[config.mk]
export PLATFORM = ihp-sg13g2
export DESIGN_NAME = fetch_stage
export DESIGN_NICKNAME = d
export VERILOG_FILES = /design/src/rtl/asip_pkg.sv /design/src/rtl/fetch_perf_cnt.sv /design/src/rtl/fetch_stage.sv
export SDC_FILE = /design/constraint.sdc
export NUM_CORES = 1
export LEC_CHECK = 0
export BUFFER_PORTS_ARGS = -buffer_cell sg13g2_buf_2
export CAP_MARGIN = 5
export CORE_MARGIN = 25
export CORE_UTILIZATION = 30
export DETAILED_ROUTE_END_ITERATION = 8
export GPL_TIMING_DRIVEN = 0
export PLACE_DENSITY = 0.63
export SLEW_MARGIN = 20
export SYNTH_ARGS = -nofsm -noshare
export SYNTH_HDL_FRONTEND = slang
export SYNTH_SLANG_ARGS = --single-unit
[constraint.sdc]
create_clock -name clk -period 3.1 [get_ports clk]
set_input_delay 0.155 -clock clk [delete_from_list [all_inputs] [get_ports clk]]
set_output_delay 0.155 -clock clk [all_outputs]
set_load 0.02 [all_outputs]
[src/rtl/asip_pkg.sv]
// asip_pkg: opcode type and constants shared by fetch_stage and control_unit.
package asip_pkg;
    localparam int OPCODE_W = 4;
    typedef logic [OPCODE_W-1:0] opcode_t;
    localparam opcode_t OPC_SUM   = 4'b0000;
    localparam opcode_t OPC_SUMI  = 4'b0010;
    localparam opcode_t OPC_MULFV = 4'b0011;
    localparam opcode_t OPC_CMP   = 4'b0110;
    localparam opcode_t OPC_NOP   = 4'b0111;
    localparam opcode_t OPC_JEQ   = 4'b1001;

    function automatic logic [31:0] sat_inc(input logic [31:0] v, input logic inc);
        return (inc && v != 32'hFFFF_FFFF) ? v + 32'd1 : v;
    endfunction
endpackage

[src/rtl/fetch_perf_cnt.sv]
// fetch_perf_cnt: saturating 32-bit counter pair for delivered and flushed instructions.
module fetch_perf_cnt
    import asip_pkg::*;
(
    input  logic        clk,
    input  logic        rst,
    input  logic        fetch_inc,
    input  logic        flush_inc,
    output logic [31:0] fetch_cnt,
    output logic [31:0] flush_cnt
);
    always_ff @(posedge clk or posedge rst) begin
        if (rst) begin
            fetch_cnt <= '0;
            flush_cnt <= '0;
        end else begin
            fetch_cnt <= sat_inc(fetch_cnt, fetch_inc);
            flush_cnt <= sat_inc(flush_cnt, flush_inc);
        end
    end
endmodule

[src/rtl/fetch_stage.sv]
// fetch_stage: PC, synchronous imem addressing and IF/ID register of the vector ASIP.
// Optional performance counters are built when FETCH_PERF_CNT_EN is defined.
module fetch_stage
    import asip_pkg::*;
#(
    parameter int ADDR_W = 10,
    parameter int INSTR_W = 32,
    parameter logic [ADDR_W-1:0] RESET_PC = '0
) (
    input  logic               clk,
    input  logic               rst,
    input  logic               pc_en,
    input  logic               mux_pc,
    input  logic [ADDR_W-1:0]  branch_target,
    input  logic               stall,
    output logic [ADDR_W-1:0]  imem_addr,
    input  logic [INSTR_W-1:0] imem_rdata,
    output logic               if_id_valid,
    output logic [ADDR_W-1:0]  if_id_pc,
    output logic [INSTR_W-1:0] if_id_instr,
    output opcode_t            opcode,
    output logic [31:0]        perf_fetch_cnt,
    output logic [31:0]        perf_flush_cnt
);
    logic [ADDR_W-1:0] pc, pc_next;
    logic primed, advance, flush, hold;

    always_comb begin
        flush   = primed & mux_pc;
        hold    = primed & !mux_pc & stall;
        advance = primed & !mux_pc & !stall & pc_en;
        pc_next = flush ? branch_target : advance ? pc + ADDR_W'(1) : pc;
    end

    // Re-presenting pc while not advancing makes the imem re-read the pending word.
    assign imem_addr = pc_next;
    assign opcode = if_id_valid ? opcode_t'(if_id_instr[INSTR_W-1 -: OPCODE_W]) : OPC_NOP;

    always_ff @(posedge clk or posedge rst) begin
        if (rst) begin
            pc          <= RESET_PC;
            primed      <= 1'b0;
            if_id_valid <= 1'b0;
            if_id_pc    <= '0;
            if_id_instr <= '0;
        end else begin
            primed <= 1'b1;
            pc     <= pc_next;
            if (advance) begin
                if_id_pc    <= pc;
                if_id_instr <= imem_rdata;
                if_id_valid <= 1'b1;
            end else if (!hold) begin
                if_id_valid <= 1'b0;
            end
        end
    end

`ifdef FETCH_PERF_CNT_EN
    logic flush_inc;
    assign flush_inc = flush & (if_id_valid | (!stall & pc_en));
    fetch_perf_cnt u_perf (
        .clk       (clk),
        .rst       (rst),
        .fetch_inc (advance),
        .flush_inc (flush_inc),
        .fetch_cnt (perf_fetch_cnt),
        .flush_cnt (perf_flush_cnt)
    );
`else
    assign perf_fetch_cnt = 32'h0;
    assign perf_flush_cnt = 32'h0;
`endif
endmodule

==> key figures, run 1 <==
Cells and area
  – N_diodes: 0
  – P&R area growth vs syn: 35.7%
  – Final cell count without fillers: approximately 430
  – Post-Layout Inst Area: 6300 um2
  – Number of nets in the finished design: roughly 470
  – Fraction of final layout cells with drive strength greater than 1: 0.286

Floorplanning
  – Core area: roughly 15000 um2
  – DIE HEIGHT: approximately 170 um
  – Total number of tap cells: 0
  – Die width: 174 um
  – Die Footprint: around 30000 um2
  – Placement row count: 32
  – Initial cell density of the core: 0.310
  – Number of primary I/O pins: roughly 170

Critical path
  – Instance count on the critical path: 5
  – Reg2reg path depth: 7
  – Maximum net fanout on the critical path: 5
  – Cell chain of the critical path: nand4_1, nor4_1, xnor2_1, a21oi_1, buf_2
  – CP top delay family: simple AND/OR/NAND/NOR gates
  – Category of the worst setup path capture point: primary output
  – Worst Path Buf+Inv: 1
  – Worst Path Required: approximately 3 ns
  – Slowest library cell on the worst path: nand4_1
  – Longest individual stage delay on the worst path: approximately 0.30 ns
  – Sort of element at the start of the critical path: register
  – Data arrival time of the critical path: 1.39 ns
  – Class of the most critical setup path: reg -> out

CTS
  – CTS Root Cell: buf_4
  – Quantity of gates resized following cts: 0
  – Maximum buffer depth of the clock tree: 2
  – TritonCTS buffer count: 9
  – Number of hold buffers added after cts: 0
  – Post-CTS Setup Inserts: 0
  – H-tree depth reported by CTS: 3
  – Clock tree from TritonCTS: done
  – CTS clk-pin slew, worst paths: about 0.060 ns
  – Sinks on the clock net: 54
  – Clock latency on the worst-skew pair: 0.24 ns

Placed design
  – Number of port buffers: between 100 and 150
  – Cell area after placement: ~6000 um2
  – Placed cell count: about 420
  – Gp weighted congestion: between 0.5 and 0.6
  – DP HPWL: between 10000 and 15000 um

Synth
  – Synthesized instance count: between 200 and 250
  – Most repeated cell in the gate-level netlist after synthesis: buf_1
  – Number of different library cells in the post-synthesis netlist: 25
  – FF+latch count, synth: 54
  – Post-synth top area share: 0.570
  – Top cell types by occurrence after synthesis: buf_1 (64), dfrbpq_1 (54), mux2_1 (41)
  – Synthesized area per cell: 20.0 um2
  – Portion of the post-synthesis area used by sequential elements: 0.570
  – Count of synthesis-stage warnings from yosys: 1
  – Post-Synthesis Cell Area: about 4600 um2
  – Top FF cell, synth: dfrbpq_1
  – Top cell type by total area after synthesis: dfrbpq_1
  – Synth top area cells: dfrbpq_1 (57%), mux2_1 (16%), buf_1 (10%), xnor2_1 (2.8%), buf_8 (2.0%)

Pwr
  – Sequential fraction of design power: 0.634
  – Internal power component: 1.42 mW
  – Static power due to leakage: 576 nW
  – NetSw: between 0.4 and 0.5 mW
  – Total power draw: about 1.9 mW
  – Comb pwr share: 0.226
  – Clock network fraction of total power: 0.140
  – Largest voltage drop on the vdd net: ~2600 uV
  – Switching share of total power: 0.236
  – Pwr dens: ~290 nW/um2

Routing
  – Mean number of vias per cell: approximately 4.6
  – Antenna Nets Post-Route: 0
  – Drt drc: 0
  – Detailed-routing iteration count for the pre-antenna-repair pass: 4
  – Wirelength, routed: ~13000 um
  – Drt first-iter violations: 72
  – Routed via count: about 1900
  – Routed wire length per instance: roughly 29 um

Min path
  – Number of instances on the worst hold path: 3
  – Worst min-delay path category: in -> reg

STA
  – Max-slew violation count: 0
  – Unrepaired setup endpoints after global routing: false
  – Clk_skew: approximately 0.010 ns
  – F_max: 647 MHz
  – Final Hold Vio Count: 0
  – Number of setup violations in the final report: 0
  – Tcrit/Tclk final: 0.499
  – Post-route minimum period: ~1.5 ns
  – Number of max-fanout violations in the final report: 0
  – Max-slew headroom at the worst pin: 0.885
  – Setup_tns: 0 ns
  – Final hold slack: just under 0.1 ns
  – Worst-margin pin slew: 0.288 ns

Global routing
  – Global-route wire length before repair: 17800 um
  – Overflow left after global routing: 0
  – Number of global-route vias before repair: between 2000 and 2500
  – GRT Util Overall: 0.0546
  – Maximum number of pins on one net before global-route repair: 9
  – Number of antenna violations at the first check in global routing: 0

Flow run
  – Number of max-capacitance violations reported: 0

Run status
  – Run status: finished clean
## state kept, by name (all words and copies together) (netlist names)
| register | count |
|---|---|
| if_id_instr | 32 |
| if_id_pc | 10 |
| pc | 10 |
| if_id_valid | 1 |
| primed | 1 |
## worst paths after layout
check | startpoint | slack, ns | to
worst max register to register | primed$_DFF_PP0_ | 1.85 | if_id_pc[3]$_DFFE_PP0P_
worst min register to register | pc[9]$_DFF_PP0_ | 0.32 | if_id_pc[9]$_DFFE_PP0P_
min in group asynchronous | rst | 0.27 | if_id_instr[27]$_DFFE_PP0P_
worst max-delay path | pc[3]$_DFF_PP0_ | 1.55 | imem_addr[8]
max in group asynchronous | rst | 2.50 | if_id_instr[1]$_DFFE_PP0P_
worst min-delay path | stall | 0.1 | if_id_valid$_DFFE_PP0P_
## metrics by stage
stage | setup WS, ns | util
finish | 1.55 | 0.420
global route | 1.39 | 0.420
CTS | 1.54 | 0.420
detailed placement | 1.79 | 0.411
global placement | 1.36 | 0.403
floorplan | 1.79 | -
## power by group through the flow
stage / Sequential, mW / Clock (mW) / Combinational [mW]
final: 1.17 / 0.260 / 0.418
after global routing: 1.19 / 0.296 / 0.458
after CTS: 1.18 / 0.272 / 0.423
after detailed placement: 1.19 / 0 / 0.421
after global placement: 1.19 / 0 / 0.416
after floorplan: 1.25 / 0 / 0.171
## cell families (layout without fill, tap and decap cells)
kind of cell | after synthesis | after routing | share of synthesized area
and+or+nand+nor | 37 | 37 | 0.0739
other | 2 | 65 | 0.00313
DFF | 54 | 54 | 0.570
AOI/OAI and AO/OA | 11 | 11 | 0.0227
xor gates and xnor gates | 9 | 9 | 0.0281
muxes | 42 | 42 | 0.165
buffers and inverters | 77 | 208 | 0.138
## cell type report
| type | instances | area, um2 |
|---|---|---|
| fillers | 926 | 8680 |
| flip-flops and latches | 54 | 2650 |
| multi-input cells | 99 | 1340 |
| repair buffers | 120 | 1060 |
| plain buffers | 72 | 611 |
| tie cells | 65 | 472 |
| clock buffers | 9 | 131 |
| inverters | 5 | 27.2 |
| clock inverters | 2 | 10.9 |
## worst reg2reg max path, stage delays in order (launching register included)
cell and delay (ns):
dfrbpq_1 0.22, nand2b_1 0.07, buf_4 0.08, nor2_1 0.06, buf_4 0.14, buf_8 0.09
buf_1 0.23, mux2_2 0.24
## layer usage
metal | GRT usage | vias up | wire length (um)
Metal4 | 0 | 0 | 23
Metal3 | 0.110 | 6 | 7180
Metal5 | 0 | - | 0
Metal2 | 0.107 | 865 | 5300
Metal1 | - | 1077 | -
## layout by cell type, fill, tap and decap left out
| cell type | Yosys | routed |
|---|---|---|
| buf_2 | 1 | 104 |
| buf_1 | 64 | 81 |
| tielo | 1 | 64 |
| dfrbpq_1 | 54 | 54 |
| mux2_1 | 41 | 41 |
| buf_4 | 3 | 12 |
| nor2_1 | 10 | 10 |
| a21oi_1 | 10 | 10 |
| xnor2_1 | 9 | 9 |
| inv_1 | 5 | 7 |
| nand2_1 | 6 | 6 |
| nand2b_1 | 5 | 5 |
| buf_8 | 4 | 4 |
| nor4_1 | 4 | 4 |
| nor3_1 | 4 | 4 |
| nand4_1 | 2 | 2 |
| nand3_1 | 1 | 1 |
| nor4_2 | 1 | 1 |
| and3_1 | 1 | 1 |
| a221oi_1 | 1 | 1 |
| and4_1 | 1 | 1 |
| or3_1 | 1 | 1 |
| and2_1 | 1 | 1 |
| mux2_2 | 1 | 1 |
| tiehi | 1 | 1 |
Power figures use the tool's default switching activity.
==> run 2, diff against run 1 <==
- clock period: 3.1 -> 1.45 ns (I/O delays scaled with it)
==> key figures, run 2 (synthesis results as in run 1) <==
Cells and area
  – Multi-input gate area: 1350 um2 (was 1340 um2)
  – Number of fill cells in the layout: 918 (was 926)
  – Number of flip-flops under the largest register name: 32 (unchanged)
  – Fraction of final layout cells with drive strength greater than 1: 0.291 (was 0.286)
  – Commonest non-fill, non-tap cells in the layout: buf_2 (105), buf_1 (79), tielo (64), dfrbpq_1 (53), mux2_1 (41) (was buf_2 (104), buf_1 (81), tielo (64), dfrbpq_1 (54), mux2_1 (41))
  – Final cell count without fillers: 437 (was 426)
  – Post-Layout Inst Area: 6500 um2 (was 6300 um2)
  – Number of nets in the finished design: 484 (was 473)
  – Most common cell after layout, fill and taps aside: buf_2 (unchanged)
  – Largest registers in the final layout: if_id_instr: 32 flops, if_id_pc: 10 flops, pc: 10 flops (unchanged)
  – FF/Latch Area: 2650 um2 (about the same)
  – Register bank with the most flops: if_id_instr (unchanged)
  – P&R area growth vs syn: 40.0% (was 35.7%)
  – N_diodes: 0 (unchanged)

Placed design
  – Number of port buffers: 103 (unchanged)
  – DP Worst Slack: 0.220 ns (was 1.79 ns)
  – DP HPWL: 10800 um (unchanged)
  – Cell area after placement: 6160 um2 (unchanged)
  – Placed cell count: 415 (unchanged)
  – Gp weighted congestion: 0.596 (unchanged)

Pwr
  – Static power due to leakage: 567 nW (was 576 nW)
  – Pwr dens: 614 nW/um2 (was 294 nW/um2)
  – Largest voltage drop on the vdd net: 6050 uV (was 2620 uV)

CTS
  – CTS clk-pin slew, worst paths: 0.06 ns (about the same)
  – Maximum buffer depth of the clock tree: 2 (unchanged)
  – CTS Root Cell: buf_4 (unchanged)
  – Clock latency on the worst-skew pair: 0.24 ns (about the same)
  – H-tree depth reported by CTS: 3 (unchanged)
  – Clock tree from TritonCTS: done (unchanged)
  – TritonCTS buffer count: 9 (unchanged)
  – Sinks on the clock net: 54 (unchanged)

Routing
  – Drt drc: 0 (unchanged)
  – Mean number of vias per cell: 4.57 (about the same)
  – Antenna Nets Post-Route: 0 (unchanged)
  – Detailed-routing iteration count for the pre-antenna-repair pass: 4 (unchanged)
  – Routed wire length per instance: 29.1 um (was 29.3 um)
  – Routed via count: 1999 (was 1948)
  – Drt first-iter violations: 71 (was 72)
  – Wirelength, routed: 12700 um (was 12500 um)

Floorplanning
  – Placement row count: 32 (unchanged)
  – Initial cell density of the core: 0.310 (unchanged)
  – Total number of tap cells: 0 (unchanged)
  – DIE HEIGHT: 174 um (unchanged)
  – Die width: 174 um (unchanged)
  – Core area: 15000 um2 (unchanged)
  – Die Footprint: 30400 um2 (unchanged)
  – Number of primary I/O pins: 168 (unchanged)

STA
  – Max-slew violation count: 0 (unchanged)
  – Setup_tns: 0 ns (unchanged)
  – Tcrit/Tclk final: 0.933
  – Max-slew headroom at the worst pin: 0.894 (was 0.885)
  – Number of max-fanout violations in the final report: 0 (unchanged)
  – Final hold slack: 0.0159 ns (was 0.0978 ns)
  – Worst-margin pin slew: 0.266 ns (was 0.288 ns)
  – Unrepaired setup endpoints after global routing: true (was false)
  – Number of setup violations in the final report: 0 (unchanged)
  – Worst Slack Setup Final: 0.0965 ns (was 1.55 ns)
  – Post-route minimum period: between 1 and 1.5 ns
  – Clk_skew: 0.0115 ns (was 0.0103 ns)
  – Final Hold Vio Count: 0 (unchanged)
  – F_max: around 740 MHz

Critical path
  – Worst Path Buf+Inv: 2 (was 1)
  – Worst Path Required: 1.38 ns (was 2.94 ns)
  – Class of the most critical setup path: reg -> out (unchanged)
  – Sort of element at the start of the critical path: register (unchanged)
  – CP top delay family: simple AND/OR/NAND/NOR gates (unchanged)
  – Data arrival time of the critical path: 1.28 ns (was 1.39 ns)
  – Slowest library cell on the worst path: dfrbpq_1 (was nand4_1)
  – Maximum net fanout on the critical path: 5 (unchanged)
  – Longest individual stage delay on the worst path: 0.24 ns (was 0.30 ns)
  – Cell chain of the critical path: nand4_1, buf_4, nor4_1, xnor2_1, a21oi_1, buf_2 (was nand4_1, nor4_1, xnor2_1, a21oi_1, buf_2)
  – Category of the worst setup path capture point: primary output (unchanged)

Global routing
  – Global-route wire length before repair: 17800 um (unchanged)
  – Overflow left after global routing: 0 (unchanged)
  – Maximum number of pins on one net before global-route repair: 9 (unchanged)
  – Number of antenna violations at the first check in global routing: 0 (unchanged)
  – Number of global-route vias before repair: 2234 (was 2227)
  – GRT Util Overall: 0.0545 (was 0.0546)

Run status
  – Run status: finished clean (unchanged)

Min path
  – Worst min-delay path category: in -> reg (unchanged)

Flow run
  – Number of max-capacitance violations reported: 0 (unchanged)
run 2: area by class of cell:
type	count	area share
multi-input cells	99	0.208
flip-flops and latches	54	0.407
clock buffers	9	0.0201
repair buffers	131	0.192
plain buffers	72	0.0941
clock inverters	2	0.00168
tie cells	65	0.0726
inverters	5	0.00419
run 2: final timing paths:
check | from | endpoint | slack [ns] | cells past startpoint
worst max-delay path | pc[3]$_DFF_PP0_ | imem_addr[8] | 0.1 | 6
worst min-delay path | branch_target[3] | pc[3]$_DFF_PP0_ | 0.02 | 3
worst max register to register | primed$_DFF_PP0_ | if_id_pc[3]$_DFFE_PP0P_ | 0.21 | 7
worst min register to register | pc[9]$_DFF_PP0_ | if_id_pc[9]$_DFFE_PP0P_ | 0.32 | 1
max in group asynchronous | rst | if_id_pc[9]$_DFFE_PP0P_ | 0.93 | 4
min in group asynchronous | rst | if_id_instr[27]$_DFFE_PP0P_ | 0.19 | 3
run 2: metrics by stage:
step / power (mW) / util
3_3_place_gp: 3.42 / 0.403
4_1_cts: 4.00 / 0.422
6_report: 3.99 / 0.434
3_5_place_dp: 3.44 / 0.411
2_1_floorplan: 3.04 / -
5_1_grt: 4.18 / 0.434
run 2: what timing repair did:
item | 4_1_cts | 5_1_grt
hold endpoints to repair | 0 | 10
resized for setup | 1 | 4
hold buffers | 0 | 10
setup endpoints to repair | 2 | 8
pin swaps | 2 | 4
setup buffers | 1 | 0
run 2: metal layers:
layer / wire [um] / GRT usage / vias to the layer above
Metal3: 7220 / 0.110 / 10
Metal4: 29 / 0 / 0
Metal5: 0 / 0 / -
Metal2: 5490 / 0.107 / 887
Metal1: - / - / 1102
run 2: tightest hold or removal path, stage by stage:
cell and delay (ns):
buf_2 0.06, nor2_1 0.06, a21oi_1 0.04
run 2: power by group:
part,switching [mW],internal [mW]
clock,0.322,0.233
sequential,0.122,2.39
combinational,0.500,0.422
total,0.944,3.05
==> run 3, diff against run 2 <==
- BUFFER_PORTS_ARGS: -buffer_cell sg13g2_buf_2 -> -buffer_cell sg13g2_buf_4
==> key figures, run 3 (synthesis results as in run 1) <==
Run status
  – Run status: finished clean (unchanged)

Routing
  – Routed wire length per instance: 29.3 um (was 29.1 um)
  – Mean number of vias per cell: 4.60 (was 4.57)
  – Detailed-routing iteration count for the pre-antenna-repair pass: 4 (unchanged)
  – Drt first-iter violations: 49 (was 71)
  – Antenna Nets Post-Route: 0 (unchanged)
  – Routed via count: 2010 (was 1999)
  – Drt drc: 0 (unchanged)
  – Wirelength, routed: 12800 um (was 12700 um)

Cells and area
  – Register bank with the most flops: if_id_instr (unchanged)
  – Number of flip-flops under the largest register name: 32 (unchanged)
  – Number of nets in the finished design: 484 (unchanged)
  – Commonest non-fill, non-tap cells in the layout: buf_4 (117), buf_1 (78), tielo (64), dfrbpq_1 (53), mux2_1 (41) (was buf_2 (105), buf_1 (79), tielo (64), dfrbpq_1 (53), mux2_1 (41))
  – Fraction of final layout cells with drive strength greater than 1: 0.293 (was 0.291)
  – Most common cell after layout, fill and taps aside: buf_4 (was buf_2)
  – N_diodes: 0 (unchanged)
  – P&R area growth vs syn: 52.1% (was 40.0%)
  – Largest registers in the final layout: if_id_instr: 32 flops, if_id_pc: 10 flops, pc: 10 flops (unchanged)
  – Post-Layout Inst Area: 7060 um2 (was 6500 um2)

Global routing
  – Number of global-route vias before repair: 2341 (was 2234)
  – GRT Util Overall: 0.0563 (was 0.0545)
  – Overflow left after global routing: 0 (unchanged)
  – Global-route wire length before repair: 18300 um (was 17800 um)
  – Maximum number of pins on one net before global-route repair: 9 (unchanged)
  – Number of antenna violations at the first check in global routing: 0 (unchanged)

Min path
  – Worst Hold Launch: imem_rdata[0] (was branch_target[3])
  – Worst min-delay path category: in -> reg (unchanged)
  – Endpoint of the worst hold path: if_id_instr[0]$_DFFE_PP0P_ (was pc[3]$_DFF_PP0_)
  – Number of instances on the worst hold path: 2 (was 3)

STA
  – Final Hold Vio Count: 0 (unchanged)
  – Max-slew violation count: 0 (unchanged)
  – Max-slew headroom at the worst pin: 0.903 (was 0.894)
  – Tcrit/Tclk final: 0.923 (was 0.933)
  – Number of max-fanout violations in the final report: 0 (unchanged)
  – F_max: 747 MHz (was 739 MHz)
  – Number of setup violations in the final report: 0 (unchanged)
  – Clk_skew: 0.00512 ns (was 0.0115 ns)
  – Setup_tns: 0 ns (unchanged)
  – Post-route minimum period: 1.34 ns (was 1.35 ns)
  – Worst-margin pin slew: 0.243 ns (was 0.266 ns)

Critical path
  – Crit path from: primed$_DFF_PP0_ (was pc[3]$_DFF_PP0_)
  – Crit Reg-Reg Endpoint: if_id_pc[3]$_DFFE_PP0P_ (unchanged)
  – Worst Path Required: 1.38 ns (about the same)
  – Data arrival time of the critical path: 1.27 ns (was 1.28 ns)
  – Maximum net fanout on the critical path: 8 (was 5)
  – Sort of element at the start of the critical path: register (unchanged)
  – Beginning of the worst register-to-register path: primed$_DFF_PP0_ (unchanged)
  – Reg2reg path depth: 7 (unchanged)
  – Category of the worst setup path capture point: primary output (unchanged)
  – Class of the most critical setup path: reg -> out (unchanged)
  – Register-to-register setup slack: 0.25 ns (was 0.21 ns)

Floorplanning
  – Core area: 15000 um2 (unchanged)
  – Placement row count: 32 (unchanged)
  – Die Footprint: 30400 um2 (unchanged)
  – Initial cell density of the core: 0.310 (unchanged)
  – Total number of tap cells: 0 (unchanged)
  – Number of primary I/O pins: 168 (unchanged)
  – DIE HEIGHT: 174 um (unchanged)
  – Die width: 174 um (unchanged)

Placed design
  – Number of port buffers: 103 (unchanged)
  – Gp weighted congestion: 0.595 (was 0.596)
  – Cell area after placement: 6720 um2 (was 6160 um2)
  – DP HPWL: 11000 um (was 10800 um)

CTS
  – Maximum buffer depth of the clock tree: 2 (unchanged)
  – TritonCTS buffer count: 9 (unchanged)
  – Clock tree from TritonCTS: done (unchanged)
  – Clock latency on the worst-skew pair: 0.24 ns (about the same)
  – H-tree depth reported by CTS: 3 (unchanged)
  – CTS Root Cell: buf_4 (unchanged)
  – Sinks on the clock net: 54 (unchanged)
  – CTS clk-pin slew, worst paths: 0.05 ns (was 0.06 ns)

Pwr
  – Pwr dens: 589 nW/um2 (was 614 nW/um2)
  – Largest voltage drop on the vdd net: 8660 uV (was 6050 uV)
  – Static power due to leakage: 553 nW (was 567 nW)

Flow run
  – Number of max-capacitance violations reported: 0 (unchanged)
run 3: timing repair:
item | CTS | global route
endpoints found under the hold margin | 0 | 10
pin swaps | 1 | 5
hold buffers | 0 | 10
setup buffers | 0 | 1
endpoints found under the setup margin | 1 | 10
gates resized for setup | 1 | 5
run 3: area by class of cell:
type | count | area [um2]
fillers | 857 | 7920
repair buffers | 131 | 1810
flip-flops and latches | 54 | 2650
clock buffers | 9 | 131
inverters | 5 | 27.2
tie cells | 65 | 472
plain buffers | 72 | 611
clock inverters | 2 | 10.9
multi-input cells | 99 | 1350
run 3: power breakdown:
group | total [mW] | switching [mW] | internal (mW)
Combinational | 1.08 | 0.503 | 0.581
Clock | 0.551 | 0.317 | 0.233
Sequential | 2.52 | 0.132 | 2.39
run 3: worst max-delay path by stage:
stage                                       to  slack (ns)  cells past startpoint
CTS                               imem_addr[8]       0.001                      5
finish                            imem_addr[9]        0.11                      7
detailed placement     if_id_pc[3]$_DFFE_PP0P_        0.20                      7
global route                      imem_addr[9]     -0.0006                      7
floorplan           if_id_instr[0]$_DFFE_PP0P_        0.22                      1
global placement       if_id_pc[1]$_DFFE_PP0P_       -0.23                      2
run 3: layer usage:
metal   part of all wire  wire [um]  vias up  track usage
Metal1                 -          -     1104            -
Metal2              0.44       5580      896        0.113
Metal3              0.56       7210       10        0.111
Metal4            0.0026         33        0            0
Metal5                 0          0        -            0
run 3: stage by stage:
step	setup slack (ns)	hold WS, ns	util	std cells	total power [mW]
2_1_floorplan	0.224	0.183	-	295	3.04
3_3_place_gp	-0.227	0.259	0.440	398	3.60
3_5_place_dp	0.205	0.264	0.448	415	3.61
4_1_cts	0.00149	0.00748	0.458	426	4.17
5_1_grt	-0.000624	0.000521	0.471	437	4.34
6_report	0.112	0.0253	0.471	437	4.16
run 3: critical path, cell delays in order, from the launching register on:
cell and delay, ns:
dfrbpq_2 0.20, nand2b_1 0.06, buf_4 0.08, buf_4 0.09, nor4_2 0.19, and4_1 0.19, or3_1 0.11, buf_4 0.11
